File: src/rtl/fpga_cfg_pkg.sv
// Shared fixed-point format and counter widths for the inverse-CDF datapath.
// The largest positive code is derived here so every block clamps to the same limit.
package fpga_cfg_pkg;

    localparam int FP_WIDTH = 32;
    localparam int FP_QINT  = 15;
    localparam int FP_QFRAC = 16;

    localparam int SAMPLE_CNT_W = 32;
    localparam int SAT_CNT_W    = 16;

    // Largest positive two's-complement value for a word of width w, i.e. 2^(w-1)-1.
    function automatic logic [63:0] maxpos(input int w);
        return (64'd1 << (w - 1)) - 64'd1;
    endfunction

endpackage

File: src/rtl/pipe_stage_reg.sv
// One valid/ready register slice. It accepts new data while empty or while its
// contents are leaving in the same cycle, so a chain of slices sustains one beat per cycle.
module pipe_stage_reg #(
    parameter int W = 8
) (
    input  logic         clk_i,
    input  logic         rst_i,
    input  logic         valid_i,
    output logic         ready_o,
    input  logic [W-1:0] data_i,
    output logic         valid_o,
    input  logic         ready_i,
    output logic [W-1:0] data_o
);

    logic         valid_q, valid_d;
    logic [W-1:0] data_q, data_d;
    logic         load;

    assign ready_o = !valid_q || ready_i;
    assign load    = valid_i && ready_o;

    always_comb begin
        valid_d = valid_q;
        data_d  = data_q;
        if (load) begin
            valid_d = 1'b1;
            data_d  = data_i;
        end else if (ready_i) begin
            valid_d = 1'b0;
        end
    end

    always_ff @(posedge clk_i or posedge rst_i) begin
        if (rst_i) begin
            valid_q <= 1'b0;
            data_q  <= '0;
        end else begin
            valid_q <= valid_d;
            data_q  <= data_d;
        end
    end

    assign valid_o = valid_q;
    assign data_o  = data_q;

endmodule

File: src/rtl/inverse_cdf_sign_restore.sv
// Restores the sign of a z-score computed on the folded half of the CDF.
// S1 clamps the magnitude to the symmetric range; S2 applies the sign. Both stages stall via ready.
module inverse_cdf_sign_restore
    import fpga_cfg_pkg::*;
#(
    parameter int WIDTH = FP_WIDTH,
    parameter int QINT  = FP_QINT,
    parameter int QFRAC = FP_QFRAC
) (
    input  logic                    clk,
    input  logic                    rst,
    input  logic                    valid_in,
    output logic                    ready_out,
    input  logic [WIDTH-1:0]        z_mag,
    input  logic                    negate,
    output logic                    valid_out,
    input  logic                    ready_in,
    output logic [WIDTH-1:0]        z,
    output logic                    sat,
    output logic [SAMPLE_CNT_W-1:0] sample_cnt,
    output logic [SAT_CNT_W-1:0]    sat_cnt
);

    localparam logic [WIDTH-1:0] MAXPOS = WIDTH'(maxpos(WIDTH));

    if (QINT + QFRAC + 1 != WIDTH) begin : g_fmt_err
        $error("inverse_cdf_sign_restore: QINT + QFRAC + sign bit must equal WIDTH");
    end

    logic [WIDTH-1:0] clamp_mag;
    logic             clamp_sat;
    logic [WIDTH+1:0] s1_data;
    logic             s1_valid, s2_ready;
    logic [WIDTH-1:0] s1_mag, signed_val;
    logic             s1_neg, s1_sat;
    logic [WIDTH:0]   s2_data;

    always_comb begin
        clamp_sat = (z_mag > MAXPOS);
        clamp_mag = clamp_sat ? MAXPOS : z_mag;
    end

    pipe_stage_reg #(.W(WIDTH + 2)) u_s1 (
        .clk_i   (clk),
        .rst_i   (rst),
        .valid_i (valid_in),
        .ready_o (ready_out),
        .data_i  ({clamp_sat, negate, clamp_mag}),
        .valid_o (s1_valid),
        .ready_i (s2_ready),
        .data_o  (s1_data)
    );

    assign {s1_sat, s1_neg, s1_mag} = s1_data;
    // Magnitude never exceeds MAXPOS, so negation cannot produce the most-negative code.
    assign signed_val = s1_neg ? (WIDTH'(0) - s1_mag) : s1_mag;

    pipe_stage_reg #(.W(WIDTH + 1)) u_s2 (
        .clk_i   (clk),
        .rst_i   (rst),
        .valid_i (s1_valid),
        .ready_o (s2_ready),
        .data_i  ({s1_sat, signed_val}),
        .valid_o (valid_out),
        .ready_i (ready_in),
        .data_o  (s2_data)
    );

    assign z   = s2_data[WIDTH-1:0];
    assign sat = s2_data[WIDTH];

    logic                    xfer;
    logic [SAMPLE_CNT_W-1:0] sample_cnt_q, sample_cnt_d;
    logic [SAT_CNT_W-1:0]    sat_cnt_q, sat_cnt_d;

    assign xfer = valid_out && ready_in;

    always_comb begin
        sample_cnt_d = sample_cnt_q;
        sat_cnt_d    = sat_cnt_q;
        if (xfer) begin
            sample_cnt_d = sample_cnt_q + SAMPLE_CNT_W'(1);
            if (sat && (sat_cnt_q != '1)) begin
                sat_cnt_d = sat_cnt_q + SAT_CNT_W'(1);
            end
        end
    end

    always_ff @(posedge clk or posedge rst) begin
        if (rst) begin
            sample_cnt_q <= '0;
            sat_cnt_q    <= '0;
        end else begin
            sample_cnt_q <= sample_cnt_d;
            sat_cnt_q    <= sat_cnt_d;
        end
    end

    assign sample_cnt = sample_cnt_q;
    assign sat_cnt    = sat_cnt_q;

endmodule

File: config.mk
export PLATFORM = asap7
export DESIGN_NAME = inverse_cdf_sign_restore
export DESIGN_NICKNAME = d
export VERILOG_FILES = /design/src/rtl/fpga_cfg_pkg.sv /design/src/rtl/pipe_stage_reg.sv /design/src/rtl/inverse_cdf_sign_restore.sv
export SDC_FILE = /design/constraint.sdc
export NUM_CORES = 1
export LEC_CHECK = 0
export BUFFER_PORTS_ARGS = -buffer_cell BUFx3_ASAP7_75t_R
export CAP_MARGIN = 10
export CORE_MARGIN = 0.5
export CORE_UTILIZATION = 50
export CORNER = TC
export CTS_BUF_LIST = BUFx4_ASAP7_75t_R BUFx8_ASAP7_75t_R
export DETAILED_ROUTE_END_ITERATION = 8
export PLACE_DENSITY_LB_ADDON = 0.05
export SETUP_SLACK_MARGIN = 15.0
export SYNTH_ARGS = -nofsm -noshare
export SYNTH_HDL_FRONTEND = slang
export SYNTH_SLANG_ARGS = --single-unit
File: constraint.sdc
# times in ps, capacitances in fF
create_clock -name clk -period 460 [get_ports clk]
set_clock_uncertainty 15 [all_clocks]
set_input_delay 92 -clock clk [delete_from_list [all_inputs] [get_ports clk]]
set_output_delay 92 -clock clk [all_outputs]
set_load 5 [all_outputs]
==> flow_summary.ini, run 1 <==
[finish]
antennaDiodeCount = 0
layout-drive-gt1-share_pct = 34.5
nNetsFinal = 899
syn_to_final_growth_pct = 23.5
nFillCells = 982

[synth]
synth.area.top_cells = DFFASRHQNx1 48%, XNOR2x2 10%, INVx1 5.7%
netlist_top_cells_count = 118 x INVx1, 116 x DFFASRHQNx1, 59 x OR3x1, 59 x XNOR2x2, 47 x AO21x1
syn_avg_cell_area_um2 = 0.144
yosys.area.top_type_share_pct = 48.4
synth_flop_cell = DFFASRHQNx1
ys_seq_area_share_pct = 48.4
yosysMostFrequentCell = INVx1
synth-warning-count = 1
synth_cell_types = 26
synthCells = 630
synth-async-reset-ratio_pct = 100
yosys_register_bits = 116
synth_largest_area_cell = DFFASRHQNx1
synth_area_um2 = 90.8

[global_route]
grt_max_degree = 63
grt_pass1_vias = 6128
grt_use_m3_pct = 22.1
grt_use_m4_pct = 2.57
grt-ovfl-total = 0
use_m2_pct = 24.6
grt_pass1_wl_um = 2910
track_usage_pct = 10.8
top_usage_layer = M2

[place]
port_buffers = 119
gp_congestion = 0.560
place_ws_ps = 100
dpl.hpwl_um = 1300

[sta]
slew_headroom_pct = 34.7
setup_slack_ps = 97.6
whs_ps = 13.2
timing.final.crit_share_pct = 78.8
final_hold_viol_count = 0
report.final.slew_viol_count = 0
rsz0062_at_grt = no
layout_min_cycle_time_ps = 362
fmax_ghz = 2.76
setup_viol = 0
tightest_slew_ps = 209
finalSetupTns_ps = 0

[floorplanning]
rows = 49
dieWidth_um = 14.5
dieArea_um2 = 209
ioPinCount = 120
start_util_pct = 51.2
core_um2 = 177
die_h_um = 14.5

[detailed_routing]
wirelength_um = 1800
wl_m3_um = 918
ant_nets = 0
routedLengthm2_um = 681
drt-pass1-iter-count = 4
wire_per_inst_um = 1.85
drcViolationCount = 0
drt_iter0_markers = 131
vias_per_cell = 6.67
wl_m4_um = 143
vias = 6490

[clock_network]
cts-resized-gates = 0
hold_buffers = 0
cts_setup_buffers = 0
cts_tree = done
cts_buffer_depth = 2
numCtsBuffers = 17
ctsRootBufferMaster = BUFx4
htree_levels = 4
clk_latency_ps = 78
clk_pin_slew_ps = 14
clkSinkCount = 116

[critical_path]
critical_path_class = reg2out
end_kind = primary output
worst-path-max-fanout = 8
cp.arrival_ps = 255
worstPathRequired_ps = 353
crit_path_start_kind = flop

[power_and_ir_drop]
p_leak_nw = 78.7
pwr_density_cell_nw_per_um2 = 9780
power.internal_mw = 0.700
p_clk_share_pct = 25.4
ir_drop_mv = 2.71
sw_frac_of_total_pct = 36.2
power.switching_mw = 0.397
seqPwrFrac_pct = 36.6
pwr-share-comb_pct = 38.0

[hold_path]
hp-class = in2reg

[outcome]
status = finished, final reports clean

[job]
cap_violations = 0
==> critical path, stage by stage (launching register included) <==
cell and delay, ps:
DFFASRHQNx1 87, OR3x1 56, BUFx3 34
==> metrics by stage <==
stage | power (mW) | cell area [um2] | std cells | utilization (%)
5_1_grt | 1.13 | 112 | 973 | 63.3
6_report | 1.10 | 112 | 973 | 63.3
2_1_floorplan | 0.712 | 95.8 | 745 | -
3_5_place_dp | 0.824 | 108 | 941 | 60.8
3_3_place_gp | 0.819 | 108 | 941 | 60.8
4_1_cts | 1.10 | 112 | 973 | 63.3
==> state kept, by name, summed over array words and instances, names as in the netlist <==
register	flops
sample_cnt	32
sat_cnt	16
u_s1.data_o	33
u_s1.valid_o	1
u_s2.data_o	33
u_s2.valid_o	1
==> worst paths after layout <==
kind | from | to | slack (ps) | cells past startpoint
max in group asynchronous | rst | u_s2.data_o[9] | 261 | 3
worst max-delay path | u_s2.valid_o | ready_out | 98 | 2
min in group asynchronous | rst | sat_cnt[3] | 28 | 2
worst min-delay path | ready_in | u_s2.valid_o | 13 | 2
worst max register to register | u_s1.data_o[4] | u_s2.data_o[25] | 102 | 5
worst min register to register | sat_cnt[15] | sat_cnt[15] | 44 | 1
==> power by group through the flow <==
| stage | Clock [mW] | Combinational, mW | Sequential (mW) |
|---|---|---|---|
| global placement | 0 | 0.414 | 0.405 |
| floorplan | 0 | 0.314 | 0.398 |
| global route | 0.291 | 0.433 | 0.407 |
| finish | 0.278 | 0.417 | 0.402 |
| detailed placement | 0 | 0.416 | 0.407 |
| CTS | 0.280 | 0.418 | 0.402 |
==> final cells by class <==
class / count / area, um2 / area share [%]
clock buffer: 22 / 3.70 / 3.30
clock inverter: 10 / 0.656 / 0.585
inverter: 118 / 5.19 / 4.63
multi-input combinational: 369 / 39.7 / 35.4
sequential: 116 / 44.0 / 39.2
tap: 98 / 2.86 / 2.55
tie: 116 / 5.07 / 4.53
timing repair buffer: 124 / 11.0 / 9.78
==> per-layer routing <==
metal / share of wire [%] / vias up
M7: 0 / -
M6: 0 / 0
M5: 3.4 / 0
M4: 7.9 / 89
M3: 51 / 392
M2: 38 / 3583
M1: - / 2426
==> cell families (layout without fill, tap and decap cells) <==
logic type                after synthesis  after routing  synth area share, %
other                                   1            116               0.0482
xor gates and xnor gates               60             60                 10.6
AOI/OAI and AO/OA                     106            106                 11.7
DFF                                   116            116                 48.4
buffers and inverters                 144            274                 7.81
and+or+nand+nor                       203            203                 21.4
==> cells in the final DEF, fill, tap and decap left out, drive strengths merged <==
| cell | Yosys | routed |
|---|---|---|
| INV | 118 | 128 |
| NOR2 | 12 | 12 |
| OR5 | 12 | 12 |
| TIEHI | 1 | 116 |
| OA211 | 1 | 1 |
| OR3 | 59 | 59 |
| AO31 | 2 | 2 |
| AND3 | 21 | 21 |
| OAI21 | 12 | 12 |
| NAND3 | 3 | 3 |
| BUF | 26 | 146 |
| XNOR2 | 60 | 60 |
| NOR3 | 2 | 2 |
| OR2 | 11 | 11 |
| AO21 | 47 | 47 |
| DFFASRHQN | 116 | 116 |
| AND5 | 8 | 8 |
| OA21 | 40 | 40 |
| AND4 | 12 | 12 |
| AOI21 | 4 | 4 |
| AND2 | 31 | 31 |
| OR4 | 23 | 23 |
| NAND2 | 9 | 9 |
(Power assumes the default switching activity.)
==> run 2, diff against run 1 <==
==> constraint.sdc (replaced) <==
# times in ps, capacitances in fF
create_clock -name clk -period 330 [get_ports clk]
set_clock_uncertainty 15 [all_clocks]
set_input_delay 66 -clock clk [delete_from_list [all_inputs] [get_ports clk]]
set_output_delay 66 -clock clk [all_outputs]
set_load 5 [all_outputs]
==> flow_summary.ini, run 2 (same netlist as run 1, synthesis figures left out) <==
[outcome]
status = finished, final reports clean

[sta]
rsz0062_at_grt = yes
fmax_ghz = 3.23
final_hold_viol_count = 0
tightest_slew_ps = 195
layout_min_cycle_time_ps = 310
whs_ps = 8.85
finalSetupTns_ps = 0
report.final.slew_viol_count = 0
slew_headroom_pct = 39.0
setup_slack_ps = 20.1
timing.final.crit_share_pct = 93.9
setup_viol = 0

[global_route]
grt_max_degree = 60
top_usage_layer = M2
grt_use_m3_pct = 22.3
use_m2_pct = 25.1
grt_pass1_vias = 6322
grt-ovfl-total = 0
grt_use_m4_pct = 3.10
track_usage_pct = 10.9
grt_pass1_wl_um = 2960

[clock_network]
clkSinkCount = 116
clk_latency_ps = 77
cts_tree = done
cts_buffer_depth = 2
ctsRootBufferMaster = BUFx4
numCtsBuffers = 17
clk_pin_slew_ps = 15
htree_levels = 4

[critical_path]
cp.arrival_ps = 353
critical_path_class = reg2reg
worstPathRequired_ps = 373
worst-path-max-fanout = 4
crit_path_start_kind = flop
end_kind = flop

[detailed_routing]
wire_per_inst_um = 1.78
wirelength_um = 1830
drcViolationCount = 0
vias_per_cell = 6.56
vias = 6747
drt_iter0_markers = 151
ant_nets = 0
drt-pass1-iter-count = 4

[floorplanning]
dieArea_um2 = 209
start_util_pct = 51.2
die_h_um = 14.5
dieWidth_um = 14.5
ioPinCount = 120
core_um2 = 177
rows = 49

[place]
post-place-cells = 977
dpl.hpwl_um = 1340
place_ws_ps = 11.7
gp_congestion = 0.570
port_buffers = 119

[finish]
syn_to_final_growth_pct = 29.0
layout_common_cells = 171 x BUFx3, 117 x INVx1, 116 x DFFASRHQNx1, 116 x TIEHIx1, 59 x XNOR2x2
final_common_cell = BUFx3
nNetsFinal = 954
layout-drive-gt1-share_pct = 38.6
antennaDiodeCount = 0
final_cells = 1028

[power_and_ir_drop]
pwr_density_cell_nw_per_um2 = 13400
p_leak_nw = 86.7
ir_drop_mv = 3.56

[hold_path]
hp-class = in2async

[job]
cap_violations = 0
## run 2: cell types whose count changed in the layout (fill, tap and decap cells not counted), sizes merged
cell / before / now
INV: 128 / 127
BUF: 146 / 202
## run 2: metal layers
| layer | up-vias | wire (um) | share of wire (%) |
|---|---|---|---|
| M1 | 2536 | - | - |
| M2 | 3707 | 667 | 36 |
| M3 | 422 | 932 | 51 |
| M4 | 82 | 175 | 9.6 |
| M5 | 0 | 54 | 3.0 |
| M6 | 0 | 0 | 0 |
| M7 | - | 0 | 0 |
## run 2: final cells by class
cell class / count / area [um2]
fillers: 943 / 60.1
flip-flops and latches: 116 / 44.0
multi-input cells: 369 / 39.7
repair buffers: 179 / 15.8
inverters: 118 / 5.19
tie cells: 116 / 5.07
clock buffers: 23 / 3.81
well taps: 98 / 2.86
clock inverters: 9 / 0.627
## run 2: through the flow
| step | area, um2 | power [mW] | util [%] |
|---|---|---|---|
| 2_1_floorplan | 95.8 | 0.991 | - |
| 3_3_place_gp | 111 | 1.17 | 62.6 |
| 3_5_place_dp | 111 | 1.18 | 62.6 |
| 4_1_cts | 116 | 1.57 | 65.4 |
| 5_1_grt | 117 | 1.62 | 66.1 |
| 6_report | 117 | 1.57 | 66.1 |
## run 2: power by group
group | internal (mW) | leakage (nW) | switching, mW
Sequential | 0.486 | 21.2 | 0.0561
Clock | 0.228 | 5.77 | 0.165
Combinational | 0.295 | 59.7 | 0.338
Total | 1.01 | 86.7 | 0.560
## run 2: worst paths after layout
check                         startpoint  depth (start not counted)               to  slack (ps)
setup / recovery           sample_cnt[8]                          5   sample_cnt[26]          20
hold / removal                       rst                          4    sample_cnt[4]           9
setup reg to reg           sample_cnt[8]                          5   sample_cnt[26]          20
hold reg to reg              sat_cnt[15]                          1      sat_cnt[15]          44
max in group asynchronous            rst                          4  u_s2.data_o[21]         207
min in group clk                valid_in                          4     u_s1.valid_o          14
## run 2: repair_timing
action | CTS | global route
hold buffers | 2 | 2
hold endpoints to repair | 2 | 10
endpoints found under the setup margin | 2 | 6
pin swaps | 1 | 9
resized for setup | 3 | 1
setup buffers | 4 | 11
## run 2: worst max-delay path: stages, from the launching register on
cell and delay [ps]:
DFFASRHQNx1 70, OR5x1 58, OR2x2 29, OR4x1 47, OR4x1 42, XNOR2x2 30
